**config.mk**
```make
export PLATFORM = asap7
export DESIGN_NAME = peribus_arbiter_flat
export DESIGN_NICKNAME = d
export VERILOG_FILES = /design/src/rtl/peribus_if.sv /design/src/rtl/peribus_arbiter.sv /design/src/flat_wrapper.sv
export SDC_FILE = /design/constraint.sdc
export NUM_CORES = 1
export LEC_CHECK = 0
export BUFFER_PORTS_ARGS = -buffer_cell BUFx2_ASAP7_75t_R
export CAP_MARGIN = 20
export CORE_ASPECT_RATIO = 0.9
export CORE_MARGIN = 1
export CORE_UTILIZATION = 44
export CORNER = TC
export DETAILED_ROUTE_END_ITERATION = 10
export PLACE_DENSITY = 0.72
export SLEW_MARGIN = 30
export SYNTH_ARGS = -nofsm -noshare
export SYNTH_HDL_FRONTEND = slang
export SYNTH_SLANG_ARGS = --single-unit
export TNS_END_PERCENT = 100
```
**constraint.sdc**
```tcl
# times in ps, capacitances in fF
create_clock -name clock -period 320 [get_ports clock]
set_clock_uncertainty 20 [all_clocks]
set_input_delay 64 -clock clock [delete_from_list [all_inputs] [get_ports clock]]
set_output_delay 64 -clock clock [all_outputs]
set_load 1 [all_outputs]
```
**src/rtl/peribus_if.sv**
```systemverilog
// Peribus arbiter bundle: requester-side request/ack signals plus the shared peripheral port.
`timescale 1ns/1ps
interface peribus_if #(
  parameter int N_MASTERS = 2,
  parameter int ADDR_W    = 8
);
  logic [N_MASTERS-1:0]        m_req;
  logic [N_MASTERS*ADDR_W-1:0] m_addr;
  logic [N_MASTERS*16-1:0]     m_wdata;
  logic [N_MASTERS-1:0]        m_we;
  logic [N_MASTERS-1:0]        m_re;
  logic [N_MASTERS-1:0]        m_ack;
  logic [15:0]                 m_rdata;
  logic [ADDR_W-1:0]           s_addr;
  logic [15:0]                 s_write_data;
  logic                        s_write_en;
  logic                        s_read_en;
  logic [15:0]                 s_read_data;
  logic [1:0]                  grant_id;

  // Environment side: requesting masters and the peripheral.
  modport master (
    output m_req, m_addr, m_wdata, m_we, m_re, s_read_data,
    input  m_ack, m_rdata, s_addr, s_write_data, s_write_en, s_read_en, grant_id
  );

  // Arbiter side.
  modport slave (
    input  m_req, m_addr, m_wdata, m_we, m_re, s_read_data,
    output m_ack, m_rdata, s_addr, s_write_data, s_write_en, s_read_en, grant_id
  );
endinterface

```
**src/rtl/peribus_arbiter.sv**
```systemverilog
// Round-robin arbiter serialising single-beat Peribus transactions from N_MASTERS
// requesters onto one peripheral port; fixed 4-cycle IDLE/ISSUE/WAIT/ACK sequence.
`timescale 1ns/1ps
module peribus_arbiter #(
  parameter int N_MASTERS = 2,
  parameter int ADDR_W    = 8
) (
  input logic     clock,
  input logic     reset_n,
  peribus_if.slave bus
);

  typedef enum logic [1:0] {IDLE, ISSUE, WAIT, ACK} state_t;

  state_t               state;
  logic [1:0]           ptr;
  logic [1:0]           grant_q;
  logic                 is_read;
  logic [N_MASTERS-1:0] ack_q;
  logic [15:0]          rdata_q;
  logic [ADDR_W-1:0]    addr_q;
  logic [15:0]          wdata_q;
  logic                 wen_q;
  logic                 ren_q;

  logic                 hi_valid, any_req;
  logic [1:0]           hi_idx, lo_idx, winner, ptr_next;
  logic [ADDR_W-1:0]    sel_addr;
  logic [15:0]          sel_wdata;
  logic                 sel_we, sel_re;
  logic [N_MASTERS-1:0] ack_onehot;

  // Two-pass priority: lowest requester at or above ptr, else lowest overall (wrap).
  always_comb begin
    hi_valid   = 1'b0;
    hi_idx     = '0;
    any_req    = 1'b0;
    lo_idx     = '0;
    sel_addr   = '0;
    sel_wdata  = '0;
    sel_we     = 1'b0;
    sel_re     = 1'b0;
    ack_onehot = '0;
    for (int i = N_MASTERS - 1; i >= 0; i--) begin
      if (bus.m_req[i]) begin
        any_req = 1'b1;
        lo_idx  = 2'(i);
        if (2'(i) >= ptr) begin
          hi_valid = 1'b1;
          hi_idx   = 2'(i);
        end
      end
    end
    winner   = hi_valid ? hi_idx : lo_idx;
    ptr_next = (winner == 2'(N_MASTERS - 1)) ? 2'd0 : winner + 2'd1;
    for (int i = 0; i < N_MASTERS; i++) begin
      if (2'(i) == winner) begin
        sel_addr  = bus.m_addr[i*ADDR_W +: ADDR_W];
        sel_wdata = bus.m_wdata[i*16 +: 16];
        sel_we    = bus.m_we[i];
        sel_re    = bus.m_re[i];
      end
      ack_onehot[i] = (2'(i) == grant_q);
    end
  end

  always_ff @(posedge clock or negedge reset_n) begin
    if (!reset_n) begin
      state   <= IDLE;
      ptr     <= '0;
      grant_q <= '0;
      is_read <= 1'b0;
      ack_q   <= '0;
      rdata_q <= '0;
      addr_q  <= '0;
      wdata_q <= '0;
      wen_q   <= 1'b0;
      ren_q   <= 1'b0;
    end else begin
      case (state)
        IDLE: begin
          ack_q <= '0;
          if (any_req) begin
            grant_q <= winner;
            ptr     <= ptr_next;
            addr_q  <= sel_addr;
            wdata_q <= sel_wdata;
            wen_q   <= sel_we;
            // Write wins when both we and re are set.
            ren_q   <= sel_re & ~sel_we;
            is_read <= sel_re & ~sel_we;
            state   <= ISSUE;
          end
        end
        ISSUE: begin
          wen_q <= 1'b0;
          ren_q <= 1'b0;
          state <= WAIT;
        end
        WAIT: begin
          if (is_read) rdata_q <= bus.s_read_data;
          ack_q <= ack_onehot;
          state <= ACK;
        end
        ACK: begin
          ack_q <= '0;
          state <= IDLE;
        end
        default: state <= IDLE;
      endcase
    end
  end

  assign bus.m_ack        = ack_q;
  assign bus.m_rdata      = rdata_q;
  assign bus.s_addr       = addr_q;
  assign bus.s_write_data = wdata_q;
  assign bus.s_write_en   = wen_q;
  assign bus.s_read_en    = ren_q;
  assign bus.grant_id     = grant_q;

endmodule

```
**src/flat_wrapper.sv**
```systemverilog
// flat-port wrapper written by rule: the top's interface ports become plain ports
module peribus_arbiter_flat 
#(
  parameter int N_MASTERS = 2,
  parameter int ADDR_W    = 8
)
  (clock, reset_n, bus_m_req, bus_m_addr, bus_m_wdata, bus_m_we, bus_m_re, bus_s_read_data, bus_m_ack, bus_m_rdata, bus_s_addr, bus_s_write_data, bus_s_write_en, bus_s_read_en, bus_grant_id);
  peribus_if #(.N_MASTERS(N_MASTERS), .ADDR_W(ADDR_W)) bus_i ();
  input logic clock;
  input logic reset_n;
  input wire logic [$bits(bus_i.m_req)-1:0] bus_m_req;
  input wire logic [$bits(bus_i.m_addr)-1:0] bus_m_addr;
  input wire logic [$bits(bus_i.m_wdata)-1:0] bus_m_wdata;
  input wire logic [$bits(bus_i.m_we)-1:0] bus_m_we;
  input wire logic [$bits(bus_i.m_re)-1:0] bus_m_re;
  input wire logic [$bits(bus_i.s_read_data)-1:0] bus_s_read_data;
  output wire logic [$bits(bus_i.m_ack)-1:0] bus_m_ack;
  output wire logic [$bits(bus_i.m_rdata)-1:0] bus_m_rdata;
  output wire logic [$bits(bus_i.s_addr)-1:0] bus_s_addr;
  output wire logic [$bits(bus_i.s_write_data)-1:0] bus_s_write_data;
  output wire logic [$bits(bus_i.s_write_en)-1:0] bus_s_write_en;
  output wire logic [$bits(bus_i.s_read_en)-1:0] bus_s_read_en;
  output wire logic [$bits(bus_i.grant_id)-1:0] bus_grant_id;
  assign bus_i.m_req = bus_m_req;
  assign bus_i.m_addr = bus_m_addr;
  assign bus_i.m_wdata = bus_m_wdata;
  assign bus_i.m_we = bus_m_we;
  assign bus_i.m_re = bus_m_re;
  assign bus_i.s_read_data = bus_s_read_data;
  assign bus_m_ack = bus_i.m_ack;
  assign bus_m_rdata = bus_i.m_rdata;
  assign bus_s_addr = bus_i.s_addr;
  assign bus_s_write_data = bus_i.s_write_data;
  assign bus_s_write_en = bus_i.s_write_en;
  assign bus_s_read_en = bus_i.s_read_en;
  assign bus_grant_id = bus_i.grant_id;
  peribus_arbiter #(.N_MASTERS(N_MASTERS), .ADDR_W(ADDR_W)) u_core (.clock(clock), .reset_n(reset_n), .bus(bus_i));
endmodule
```
Word level (Yosys, flattened, before mapping)
Index checks and enable logic that the tools add are counted.
- bits of input ports: 72
- bits in registers: 51
- output and inout port bits: 46
- logic and storage cells: 60
- magnitude comparators: 2
- $add $sub $neg: 1
- bitwise operators: 2
- reduce and logical (&&, ||, !) cells: 9
- muxes and demuxes: 29
- equality and inequality tests: 7
- operator list (operator ; count):
    $mux W16 ; 2
    $mux W8 ; 2
    $mux W1 ; 15
    $mux W2 ; 6
    $pmux W2 S4 ; 1
    $logic_not A2 Y1 ; 3
    $reduce_and A2 Y1 ; 3
    $eq A1 B2 Y1 const A ; 2
    $eq A2 B1 Y1 const B ; 2
    $eq A2 B2 Y1 const B ; 2
    $ge A1 B2 Y1 const A ; 2
    $pmux W1 S2 ; 2
    $pmux W2 S2 ; 1
    $reduce_bool A2 Y1 ; 2
    $add A2 B1 Y2 const B ; 1
    $ne A2 B1 Y1 const B ; 1
    $reduce_or A2 Y1 ; 1
    $and A1 B1 Y1 ; 1
    $not A1 Y1 ; 1

Longest topological paths before layout
Gate-level depths: netlist of the first run.
- word-level depth: 13
- depth in mapped cells: 5

Worst setup path after synthesis of the first run
OpenSTA, ideal clock, no wires.
- kind: register to register
- from: register u_core.state[0]
- to: register u_core.rdata_q[10] (netlist: u_core.bus.m_rdata[10])
- setup time: 19.2 ps
- path slack: 77.0 ps
- cell stages (with the launch flop): 5
- arrival time: 203.9 ps
- cell sequence: DFFASRHQNx1 -> INVx1 -> OR3x1 -> BUFx2 -> AO21x1
- cells in the longest elaborated chain, start to end: 2
- ends and longest elaborated chain (item ; line ; text):
    from (decl) ; peribus_arbiter.sv:15 ; state_t state;
    from (signal assigned) ; peribus_arbiter.sv:69 ; state <= IDLE;
    from (signal assigned) ; peribus_arbiter.sv:92 ; state <= ISSUE;
    from (signal assigned) ; peribus_arbiter.sv:98 ; state <= WAIT;
    $eq A2 B2 Y1 ; peribus_arbiter.sv:80 ; case (state)
    $reduce_and A2 Y1 (no source line) ; -- ;
    to (signal assigned) ; peribus_arbiter.sv:101 ; if (is_read) rdata_q <= bus.s_read_data;
    to (decl) ; peribus_arbiter.sv:20 ; logic [15:0] rdata_q;
Every way passes these cells.
A chain may end at the register's enable or synchronous reset.

Worst setup path after layout of the first run
- from: register u_core.state[0]
- to: register u_core.wdata_q[11] (netlist: u_core.bus.s_write_data[11])
- cells in the longest elaborated chain, start to end: 2
- ends and longest elaborated chain (item ; line ; text):
    $logic_not A2 Y1 ; peribus_arbiter.sv:80 ;
    $reduce_and A2 Y1 (no source line) ; -- ;
    to (signal assigned) ; peribus_arbiter.sv:87 ; wdata_q <= sel_wdata;
    to (decl) ; peribus_arbiter.sv:22 ; logic [15:0] wdata_q;
Every way passes these cells.

==> impl_metrics.sql, run 1 <==
INSERT INTO impl_metrics (metric_group, metric, value, unit) VALUES
('synth', 'ys_warn_count', '1', ''),
('pwr', 'leakagePower', '0.0279', 'uW'),
('critical_path', 'regToRegSetupSlack', '38', 'ps'),
('finish', 'layout-drive-gt1-share', '43.9', '%'),
('critical_path', 'timing.setup.critical_path_class', 'register to register', ''),
('pwr', 'power.density_cell_area', '18100', 'nW/um2'),
('critical_path', 'crit_path_max_fanout', '24', ''),
('global_routing', 'grt_start_max_net_pins', '50', ''),
('timing', 'period_utilization_post_route', '88.3', '%'),
('critical_path', 'worst_setup_path_start', 'u_core.state[0]', ''),
('timing', 'hold_viol', '0', ''),
('critical_path', 'end_kind', 'register', ''),
('global_routing', 'grt-ovfl-total', '0', ''),
('critical_path', 'cp_data_required_time', '338', 'ps'),
('route', 'routed_via_density', '6.09', ''),
('route', 'postRouteWirelength', '735', 'um'),
('synth', 'syn_area', '32.4', 'um2'),
('floorplan', 'die_width', '11.0', 'um'),
('route', 'wl_m4', '70', 'um'),
('route', 'route.vias.total', '2559', ''),
('floorplan', 'design.portCount', '118', ''),
('finish', 'layout-area-overhead-vs-synth', '38.4', '%'),
('place', 'detailed_place_hpwl', '560', 'um'),
('route', 'wire_per_inst', '1.75', 'um'),
('timing', 'final_period_minus_worst_setup_slack', '282', 'ps'),
('finish', 'design.final.nets', '433', ''),
('min_path', 'hold_path_class', 'input port to register', ''),
('timing', 'worst_slack', '37.6', 'ps'),
('route', 'post-route-drc-count', '0', ''),
('cts', 'numClockSinks', '49', ''),
('place', 'pre_cts_ws', '46.0', 'ps'),
('route', 'routed-wl-m3', '309', 'um'),
('cts', 'tritoncts.num_buffers', '5', ''),
('route', 'detailedRoute.firstIterationViolations', '64', ''),
('synth', 'ys_seq_elements', '49', ''),
('global_routing', 'grt_first_pass_wirelength', '1.17', 'mm'),
('floorplan', 'fp.dieArea', '112', 'um2'),
('floorplan', 'starting_density_of_the_core', '46.1', '%'),
('floorplan', 'placementRows', '29', ''),
('place', 'portBuffers', '116', ''),
('timing', 'slew_headroom', '50.5', '%'),
('cts', 'ctsLongestPathBuffers', '2', ''),
('synth', 'synth_area_leader_cell', 'DFFASRHQNx1_ASAP7_75t_R', ''),
('critical_path', 'arrival', '301', 'ps'),
('finish', 'n_antenna_cell', '0', ''),
('route', 'ant_nets', '0', ''),
('route', 'm2_length', '264', 'um'),
('critical_path', 'critPathLaunchType', 'register', ''),
('floorplan', 'area_inside_the_core_boundary', '70.2', 'um2'),
('critical_path', 'crit_end', 'u_core.bus.s_write_data[11]', ''),
('synth', 'postSynthAreaPerCell', '0.163', 'um2'),
('critical_path', 'register_to_register_path_depth', '3', ''),
('global_routing', 'first_global_vias', '2620', ''),
('run_status', 'run_status', 'complete, no violations', ''),
('timing', 'hold_slack', '5.36', 'ps'),
('global_routing', 'groute.usage.overall', '8.19', '%'),
('critical_path', 'reg2reg_to', 'u_core.bus.s_write_data[11]', ''),
('cts', 'cts-resized-gates', '0', ''),
('timing', 'setup_violations_final', '0', ''),
('synth', 'synth-seq-area-share', '57.4', '%'),
('job', 'drv_cap', '0', ''),
('pwr', 'vdd_drop_max', '4030', 'uV'),
('place', 'place_congestion', '0.560', ''),
('synth', 'yosys-top-cells-area', 'DFFASRHQNx1_ASAP7_75t_R 57%, AO222x2_ASAP7_75t_R 13%, INVx1_ASAP7_75t_R 6.9%', ''),
('synth', 'postSynthCellCount', '199', ''),
('cts', 'tritoncts', 'done', ''),
('cts', 'clk-insertion-delay-late', '56', 'ps'),
('timing', 'fmaxAchievable', '3540', 'MHz'),
('floorplan', 'die_boundary_height', '10.1', 'um'),
('cts', 'cts.hold.buffers_added', '0', ''),
('timing', 'drv_slew', '0', ''),
('cts', 'clk_root_buffer_cell', 'BUFx2_ASAP7_75t_R', ''),
('cts', 'postCtsSetupRepairBufs', '0', ''),
('cts', 'cts_max_level', '2', ''),
('critical_path', 'regToRegStartpoint', 'u_core.state[0]', ''),
('timing', 'unrepaired_setup_endpoints_after_global_routing', 'no', ''),
('cts', 'clock_pin_slew_on_the_worst_setup_and_hold_paths', '42', 'ps'),
('route', 'count_of_tritonroute_iterations_in_the_first_routing_pass', '3', ''),
('synth', 'netlist.area_leader.share', '57.4', '%'),
('timing', 'timing.setup.tns', '0', 'ps'),
('timing', 'worst_slew_pin_slew', '158', 'ps'),
('synth', 'count_of_cell_types_in_the_netlist', '22', '');
==> placed cells by master (no fill, tap or decap) <==
cell type                Yosys  layout
AND3x1_ASAP7_75t_R           3       3
AND4x1_ASAP7_75t_R          17      17
AO21x1_ASAP7_75t_R          21      21
AO222x2_ASAP7_75t_R         24      24
AO22x1_ASAP7_75t_R           1       1
AOI211x1_ASAP7_75t_R         1       1
AOI21x1_ASAP7_75t_R          1       1
BUFx10_ASAP7_75t_R           0       1
BUFx2_ASAP7_75t_R           10     121
BUFx3_ASAP7_75t_R            1       4
BUFx8_ASAP7_75t_R            0       2
DFFASRHQNx1_ASAP7_75t_R     49      49
INVx1_ASAP7_75t_R           51      51
NAND2x1_ASAP7_75t_R          3       3
NAND3x2_ASAP7_75t_R          1       1
NOR2x2_ASAP7_75t_R           1       1
OA21x2_ASAP7_75t_R           3       3
OAI21x1_ASAP7_75t_R          1       1
OR2x6_ASAP7_75t_R            1       1
OR3x1_ASAP7_75t_R            5       5
TIEHIx1_ASAP7_75t_R          1      49
TIELOx1_ASAP7_75t_R          1       1
XOR2x2_ASAP7_75t_R           1       1
==> per-stage QoR <==
stage          instances  power, uW  util [%]  cell area, um2
4_1_cts              420        814      63.8            44.8
2_1_floorplan        247        593         -            34.5
3_5_place_dp         412        713      62.5            43.8
5_1_grt              420        840      63.8            44.8
6_report             420        808      63.8            44.8
3_3_place_gp         412        710      62.5            43.8
==> metal layers <==
| metal | up-vias | track usage, % | part of all wire (%) |
|---|---|---|---|
| M1 | 972 | - | - |
| M2 | 1318 | 17.1 | 36 |
| M3 | 188 | 14.6 | 42 |
| M4 | 81 | 2.91 | 9.5 |
| M5 | 0 | 6.29 | 12 |
| M6 | 0 | 0 | 0 |
| M7 | - | 0 | 0 |
==> logic make-up (layout without fill, tap and decap cells) <==
kind of cell / Yosys count / in the layout / share of synthesized area [%]
xor+xnor: 1 / 1 / 0.496
buf+inv: 64 / 179 / 10.3
compound gates: 52 / 52 / 21.3
simple gates: 31 / 31 / 10.2
flops: 49 / 49 / 57.4
other cells: 2 / 50 / 0.270
==> final cells by class <==
type / instances / area (um2)
clock buffers: 8 / 0.919
fillers: 405 / 25.4
inverters: 51 / 2.23
multi-input cells: 84 / 10.4
flip-flops and latches: 49 / 18.6
well taps: 58 / 1.69
tie cells: 50 / 2.19
repair buffers: 120 / 8.81
==> worst max-delay path, cell delays in order (launching register included) <==
cell	delay, ps
DFFASRHQNx1_ASAP7_75t_R	100
AND3x1_ASAP7_75t_R	38
OA21x2_ASAP7_75t_R	56
AO222x2_ASAP7_75t_R	44
==> where the power goes <==
part | internal (uW) | total, uW | switching [uW]
clock | 49.9 | 105 | 54.6
combinational | 198 | 379 | 181
sequential | 286 | 325 | 38.8
==> cell usage after synthesis (all sizes together) <==
library cell  instances
AND3                  3
AND4                 17
AO21                 21
AO22                  1
AO222                24
AOI21                 1
AOI211                1
BUF                  13
DFFASRHQN            49
INV                  51
NAND2                 3
NAND3                 1
NOR2                  1
OA21                  3
OAI21                 1
OR2                   1
OR3                   5
TIEHI                 1
TIELO                 1
XOR2                  1
==> worst min-delay path by stage <==
stage                              to              startpoint  cells after the start
2_1_floorplan  u_core.bus.grant_id[0]                 reset_n                      0
4_1_cts          u_core.bus.s_addr[5]           bus_m_addr[5]                      2
3_5_place_dp      u_core.bus.m_ack[1]  u_core.bus.grant_id[0]                      2
3_3_place_gp            u_core.ptr[0]           u_core.ptr[0]                      1
5_1_grt          u_core.bus.s_addr[6]           bus_m_addr[6]                      2
6_report         u_core.bus.s_addr[5]           bus_m_addr[5]                      2
==> sequential cells by signal, indices dropped and copies added (netlist names) <==
register / cells
u_core.state: 2
u_core.bus.s_write_en: 1
u_core.bus.s_read_en: 1
u_core.bus.m_ack: 2
u_core.bus.grant_id: 1
u_core.is_read: 1
u_core.bus.s_addr: 8
u_core.bus.s_write_data: 16
u_core.ptr: 1
u_core.bus.m_rdata: 16
(Power assumes the default switching activity.)
==> run 2: changes to the inputs <==
--- a/config.mk
+++ b/config.mk
@@ -13,4 +13,5 @@
 export CORNER = TC
 export DETAILED_ROUTE_END_ITERATION = 10
+export MAX_ROUTING_LAYER = M5
 export PLACE_DENSITY = 0.72
 export SLEW_MARGIN = 30
==> constraint.sdc (replaced) <==
# times in ps, capacitances in fF
create_clock -name clock -period 320 [get_ports clock]
set_clock_uncertainty 20 [all_clocks]
set_input_delay 16 -clock clock [delete_from_list [all_inputs] [get_ports clock]]
set_output_delay 16 -clock clock [all_outputs]
set_load 1 [all_outputs]
==> run 2 against run 1 <==
Sequential share of layout area fell by 9.6 points. Sequential power hardly changed. Non-clock buffer count is 182 higher. Via count grew 36%. Critical endpoint is now u_core.bus.s_write_data[13]. Critical path depth rose by 1. Clock power is 4% lower. Final area rose by 30%. Wire length increased by 40%. Power increased by 13%. Core utilization is 19 points higher. First-iteration DRC count up 50%.
==> impl_metrics.sql, run 2 (synthesis gave the netlist of run 1 again) <==
INSERT INTO impl_metrics (metric_group, metric, value, unit) VALUES
('job', 'drv_cap', '0', ''),
('route', 'highest_layer', 'M5', ''),
('cts', 'clk-insertion-delay-late', '56', 'ps'),
('global_routing', 'grt_start_max_net_pins', '50', ''),
('place', 'detailed_place_hpwl', '556', 'um'),
('pwr', 'power.density_cell_area', '15700', 'nW/um2'),
('cts', 'numClockSinks', '49', ''),
('critical_path', 'end_kind', 'register', ''),
('floorplan', 'fp.dieArea', '112', 'um2'),
('cts', 'postCtsSetupRepairBufs', '0', ''),
('finish', 'layout-area-overhead-vs-synth', '80.3', '%'),
('critical_path', 'regToRegStartpoint', 'u_core.state[1]', ''),
('place', 'place_congestion', '0.550', ''),
('run_status', 'run_status', 'complete, no violations', ''),
('pwr', 'internal-power', '602', 'uW'),
('critical_path', 'cp_data_required_time', '341', 'ps'),
('route', 'post-route-drc-count', '0', ''),
('pwr', 'power_switching', '312', 'uW'),
('floorplan', 'starting_density_of_the_core', '46.1', '%'),
('critical_path', 'cp_slowest_cell', 'DFFASRHQNx1_ASAP7_75t_R', ''),
('finish', 'n_antenna_cell', '0', ''),
('route', 'postRouteWirelength', '1.03', 'mm'),
('timing', 'hold_viol', '0', ''),
('route', 'm2_length', '309', 'um'),
('global_routing', 'groute.usage.overall', '12.5', '%'),
('critical_path', 'worst_setup_path_start', 'u_core.state[1]', ''),
('cts', 'cts_max_level', '2', ''),
('pwr', 'vdd_drop_max', '4460', 'uV'),
('place', 'dp_cells', '411', ''),
('global_routing', 'grt_first_pass_wirelength', '1.37', 'mm'),
('finish', 'layout-drive-gt1-share', '62.7', '%'),
('critical_path', 'max_stage_delay', '103', 'ps'),
('critical_path', 'cp_cell_sequence', 'AND3x1, OA21x2, AO222x2, BUFx2', ''),
('place', 'portBuffers', '116', ''),
('pwr', 'leakagePower', '0.0421', 'uW'),
('timing', 'drv_slew', '0', ''),
('timing', 'period_utilization_post_route', '93.6', '%'),
('min_path', 'hold_path_class', 'input port to register', ''),
('floorplan', 'die_width', '11.0', 'um'),
('timing', 'worst_slew_pin_slew', '123', 'ps'),
('finish', 'postLayoutCoreUtil', '83.1', '%'),
('finish', 'mostFrequentLayoutCell', 'BUFx2_ASAP7_75t_R', ''),
('route', 'wire_per_inst', '1.71', 'um'),
('timing', 'timing.setup.tns', '0', 'ps'),
('route', 'ant_nets', '0', ''),
('timing', 'slew_headroom', '61.6', '%'),
('floorplan', 'placementRows', '29', ''),
('critical_path', 'crit_path_max_fanout', '24', ''),
('timing', 'final_period_minus_worst_setup_slack', '299', 'ps'),
('route', 'route.vias.total', '3475', ''),
('timing', 'fmaxAchievable', '3340', 'MHz'),
('cts', 'clk_root_buffer_cell', 'BUFx2_ASAP7_75t_R', ''),
('route', 'count_of_tritonroute_iterations_in_the_first_routing_pass', '4', ''),
('finish', 'design.final.nets', '615', ''),
('floorplan', 'design.portCount', '118', ''),
('route', 'routed_via_density', '5.77', ''),
('critical_path', 'reg2reg_to', 'u_core.bus.s_write_data[13]', ''),
('route', 'wl_m4', '110', 'um'),
('cts', 'tritoncts.num_buffers', '5', ''),
('timing', 'unrepaired_setup_endpoints_after_global_routing', 'no', ''),
('critical_path', 'arrival', '321', 'ps'),
('cts', 'cts-resized-gates', '0', ''),
('global_routing', 'grt-ovfl-total', '0', ''),
('pwr', 'combinational_share_of_power', '53.5', '%'),
('cts', 'tritoncts', 'done', ''),
('critical_path', 'register_to_register_path_depth', '4', ''),
('timing', 'setup_violations_final', '0', ''),
('place', 'pre_cts_ws', '49.1', 'ps'),
('finish', 'layout_common_cells', '303 x BUFx2_ASAP7_75t_R, 51 x INVx1_ASAP7_75t_R, 49 x DFFASRHQNx1_ASAP7_75t_R, 49 x TIEHIx1_ASAP7_75t_R, 24 x AO222x2_ASAP7_75t_R', ''),
('critical_path', 'timing.setup.critical_path_class', 'register to register', ''),
('global_routing', 'first_global_vias', '3018', ''),
('critical_path', 'regToRegSetupSlack', '21', 'ps'),
('cts', 'ctsLongestPathBuffers', '2', ''),
('route', 'routed-wl-m3', '531', 'um'),
('pwr', 'sequentialPowerShare', '35.4', '%'),
('timing', 'worst_slack', '20.6', 'ps'),
('pwr', 'switching_share', '34.1', '%'),
('floorplan', 'area_inside_the_core_boundary', '70.2', 'um2'),
('route', 'detailedRoute.firstIterationViolations', '96', ''),
('floorplan', 'die_boundary_height', '10.1', 'um'),
('pwr', 'clock_power_share', '11.1', '%'),
('critical_path', 'crit_end', 'u_core.bus.s_write_data[13]', ''),
('cts', 'clock_pin_slew_on_the_worst_setup_and_hold_paths', '42', 'ps'),
('critical_path', 'critPathLaunchType', 'register', ''),
('finish', 'final_cell_count_no_fill', '602', '');
-- run 2: cell count changes in the layout (fill, tap and decap cells not counted) --
cell,change
BUFx10_ASAP7_75t_R,+1
BUFx2_ASAP7_75t_R,+182
BUFx8_ASAP7_75t_R,-2
BUFx3_ASAP7_75t_R,-1
BUFx12f_ASAP7_75t_R,+2
-- run 2: power groups by stage --
stage | Combinational (uW) | Sequential [uW] | Clock (uW)
floorplan | 274 | 320 | 0
global placement | 380 | 329 | 0
detailed placement | 382 | 330 | 0
CTS | 457 | 323 | 101
global route | 510 | 328 | 106
finish | 488 | 324 | 101
-- run 2: what timing repair did --
action                                 in CTS  in global routing
setup endpoints to repair                   0                  0
hold buffers                              102                 79
endpoints found under the hold margin      93                 83
-- run 2: cell type report --
cell class              instances  area, um2
clock buffers                   8      0.846
fillers                       325       11.9
inverters                      51       2.23
multi-input cells              84       10.4
flip-flops and latches         49       18.6
well taps                      58       1.69
tie cells                      50       2.19
repair buffers                302       22.4
-- run 2: routing by layer --
layer | GRT usage (%) | vias up
M3 | 19.6 | 280
M4 | 2.55 | 86
M1 | - | 1336
M5 | 5.14 | 0
M7 | - | -
M6 | - | 0
M2 | 19.7 | 1773
-- run 2: worst min path at each step --
stage | start | endpoint | slack (ps) | cells past startpoint
final | bus_s_read_data[8] | u_core.bus.m_rdata[8] | 2 | 5
after global routing | bus_s_read_data[8] | u_core.bus.m_rdata[8] | 1 | 5
after CTS | bus_s_read_data[1] | u_core.bus.m_rdata[1] | -35 | 3
after detailed placement | bus_m_wdata[15] | u_core.bus.s_write_data[15] | 26 | 2
after global placement | bus_m_addr[0] | u_core.bus.s_addr[0] | 26 | 2
after floorplan | reset_n | u_core.bus.grant_id[0] | -25 | 0
-- run 2: metrics by stage --
stage	hold slack (ps)	power (uW)	cell area [um2]
final	2.29	913	58.3
after detailed placement	26.3	712	43.8
after floorplan	-25.2	593	34.5
after global routing	1.43	944	58.3
after global placement	26.1	709	43.8
after CTS	-34.6	881	52.0
-- run 2: critical path, delay by kind of cell (launching register included) --
family          cells  cell delay (ps)
flops               1              103
simple gates        1               34
compound gates      2              102
buf+inv             1               19
==> run 3: changes to the inputs <==
CORE_UTILIZATION = 48   (was 44)
PLACE_DENSITY = 0.77   (was 0.72)
==> run 3 against run 2 <==
Hold slack lost 0.16 ps. Non-clock buffer count down 11. Combinational power is 1% lower. Flip-flop and latch count stayed put. Critical path depth did not move. Clock power fell by 18%. Sequential power about the same. Register-to-register slack better by 2 ps. Wire length rose by 1.2%. Core utilization grew 4.9 points. Die area fell by 6.8%. Critical path type unchanged. Global-route usage grew 1.2 points.
==> impl_metrics.sql, run 3 (synthesis gave the netlist of run 1 again) <==
INSERT INTO impl_metrics (metric_group, metric, value, unit) VALUES
('finish', 'layout_common_cells', '292 x BUFx2_ASAP7_75t_R, 51 x INVx1_ASAP7_75t_R, 49 x DFFASRHQNx1_ASAP7_75t_R, 49 x TIEHIx1_ASAP7_75t_R, 24 x AO222x2_ASAP7_75t_R', ''),
('pwr', 'leakagePower', '0.0400', 'uW'),
('finish', 'mostFrequentLayoutCell', 'BUFx2_ASAP7_75t_R', ''),
('route', 'wire_per_inst', '1.77', 'um'),
('pwr', 'power_switching', '311', 'uW'),
('critical_path', 'reg2reg_to', 'u_core.bus.s_addr[7]', ''),
('global_routing', 'first_global_vias', '3008', ''),
('min_path', 'hold_path_class', 'input port to register', ''),
('cts', 'postCtsSetupRepairBufs', '0', ''),
('critical_path', 'cp_data_required_time', '340', 'ps'),
('route', 'route.vias.total', '3557', ''),
('min_path', 'worstHoldEndpoint', 'u_core.bus.m_rdata[2]', ''),
('cts', 'tritoncts', 'done', ''),
('place', 'detailed_place_hpwl', '567', 'um'),
('floorplan', 'area_inside_the_core_boundary', '64.9', 'um2'),
('finish', 'design.final.nets', '604', ''),
('route', 'detailedRoute.firstIterationViolations', '98', ''),
('pwr', 'combinational_share_of_power', '54.1', '%'),
('finish', 'filler_cell_count', '244', ''),
('job', 'drv_cap', '0', ''),
('global_routing', 'grt_first_pass_wirelength', '1.40', 'mm'),
('timing', 'worst_slew_pin_slew', '117', 'ps'),
('timing', 'setup_violations_final', '0', ''),
('cts', 'clk_root_buffer_cell', 'BUFx2_ASAP7_75t_R', ''),
('floorplan', 'fp.dieArea', '104', 'um2'),
('place', 'place_congestion', '0.552', ''),
('route', 'count_of_tritonroute_iterations_in_the_first_routing_pass', '4', ''),
('floorplan', 'starting_density_of_the_core', '49.8', '%'),
('critical_path', 'end_kind', 'register', ''),
('global_routing', 'grt-ovfl-total', '0', ''),
('finish', 'postLayoutCoreUtil', '88.0', '%'),
('min_path', 'worst_hold_depth', '5', ''),
('cts', 'tritoncts.num_buffers', '5', ''),
('pwr', 'switching_share', '34.8', '%'),
('cts', 'ctsLongestPathBuffers', '2', ''),
('pwr', 'vdd_drop_max', '5350', 'uV'),
('global_routing', 'grt_start_max_net_pins', '50', ''),
('critical_path', 'crit_path_max_fanout', '24', ''),
('route', 'ant_nets', '0', ''),
('timing', 'worst_slack', '22.9', 'ps'),
('timing', 'fmaxAchievable', '3370', 'MHz'),
('timing', 'final_period_minus_worst_setup_slack', '297', 'ps'),
('place', 'pre_cts_ws', '46.6', 'ps'),
('route', 'post-route-drc-count', '0', ''),
('pwr', 'power.density_cell_area', '15600', 'nW/um2'),
('route', 'routed_via_density', '6.05', ''),
('pwr', 'total_power_consumption_of_the_routed_design', '893', 'uW'),
('floorplan', 'placementRows', '28', ''),
('place', 'portBuffers', '116', ''),
('critical_path', 'register_to_register_path_depth', '4', ''),
('global_routing', 'groute.usage.overall', '13.7', '%'),
('finish', 'layout-area-overhead-vs-synth', '76.5', '%'),
('timing', 'drv_slew', '0', ''),
('timing', 'unrepaired_setup_endpoints_after_global_routing', 'no', ''),
('finish', 'final_cell_count_no_fill', '588', ''),
('critical_path', 'timing.setup.critical_path_class', 'register to register', ''),
('critical_path', 'regToRegStartpoint', 'u_core.state[0]', ''),
('pwr', 'sequentialPowerShare', '36.6', '%'),
('critical_path', 'regToRegSetupSlack', '23', 'ps'),
('place', 'dp_cells', '409', ''),
('timing', 'period_utilization_post_route', '92.8', '%'),
('pwr', 'internal-power', '582', 'uW'),
('min_path', 'min_from', 'bus_s_read_data[2]', ''),
('cts', 'clk-insertion-delay-late', '55', 'ps'),
('timing', 'hold_viol', '0', ''),
('floorplan', 'design.portCount', '118', ''),
('finish', 'register_area', '18.6', 'um2'),
('finish', 'area_of_the_multi_input_gates', '10.4', 'um2'),
('run_status', 'run_status', 'complete, no violations', ''),
('pwr', 'clock_power_share', '9.2', '%'),
('floorplan', 'die_width', '10.7', 'um'),
('critical_path', 'arrival', '317', 'ps'),
('cts', 'cts-resized-gates', '0', ''),
('cts', 'numClockSinks', '49', ''),
('route', 'postRouteWirelength', '1.04', 'mm'),
('floorplan', 'die_boundary_height', '9.79', 'um'),
('timing', 'slew_headroom', '63.5', '%'),
('cts', 'cts_max_level', '2', ''),
('cts', 'clock_pin_slew_on_the_worst_setup_and_hold_paths', '41', 'ps'),
('timing', 'timing.setup.tns', '0', 'ps'),
('critical_path', 'critPathLaunchType', 'register', ''),
('finish', 'layout-drive-gt1-share', '61.8', '%'),
('finish', 'n_antenna_cell', '0', '');
[run 3: area by class of cell]
class / count / share of cell area [%]
inverters: 51 / 3.91
multi-input cells: 84 / 18.1
clock buffers: 7 / 1.07
tie cells: 50 / 3.83
flip-flops and latches: 49 / 32.5
well taps: 56 / 2.86
repair buffers: 291 / 37.7
[run 3: routing by layer]
layer	track usage (%)	wire length, um	vias up
M7	-	0	-
M6	-	0	0
M5	5.97	72	0
M4	2.80	115	92
M3	21.2	558	324
M2	21.6	292	1828
M1	-	-	1313
[run 3: what timing repair did]
item | in CTS | in global routing
endpoints found under the setup margin | 0 | 0
endpoints found under the hold margin | 93 | 59
hold buffers | 101 | 69
[run 3: critical path, cell delays in order (launching register included)]
cell and delay (ps):
DFFASRHQNx1_ASAP7_75t_R 99, AND3x1_ASAP7_75t_R 38, OA21x2_ASAP7_75t_R 56, AO222x2_ASAP7_75t_R 44, BUFx2_ASAP7_75t_R 18
[run 3: worst max-delay path by stage]
stage	from	to	slack, ps	depth (start not counted)
after global placement	u_core.state[0]	u_core.bus.m_rdata[11]	52	3
final	u_core.state[0]	u_core.bus.s_addr[7]	23	4
after detailed placement	u_core.state[0]	u_core.bus.m_rdata[14]	47	3
after global routing	u_core.state[0]	u_core.bus.s_addr[7]	14	4
after floorplan	u_core.state[0]	u_core.bus.m_rdata[10]	77	4
after CTS	u_core.state[1]	u_core.bus.s_addr[4]	26	4
[run 3: per-stage QoR]
stage          hold slack, ps  instance area [um2]
2_1_floorplan           -25.2                 34.5
3_3_place_gp             26.1                 43.7
3_5_place_dp             26.3                 43.7
4_1_cts                 -32.4                 51.7
5_1_grt                 0.708                 57.1
6_report                 2.13                 57.1
[run 3: power by group through the flow]
| stage | Sequential [uW] | Clock (uW) | Combinational (uW) |
|---|---|---|---|
| 2_1_floorplan | 320 | 0 | 274 |
| 3_3_place_gp | 331 | 0 | 377 |
| 3_5_place_dp | 332 | 0 | 381 |
| 4_1_cts | 326 | 82.8 | 453 |
| 5_1_grt | 331 | 87.3 | 504 |
| 6_report | 327 | 82.4 | 483 |
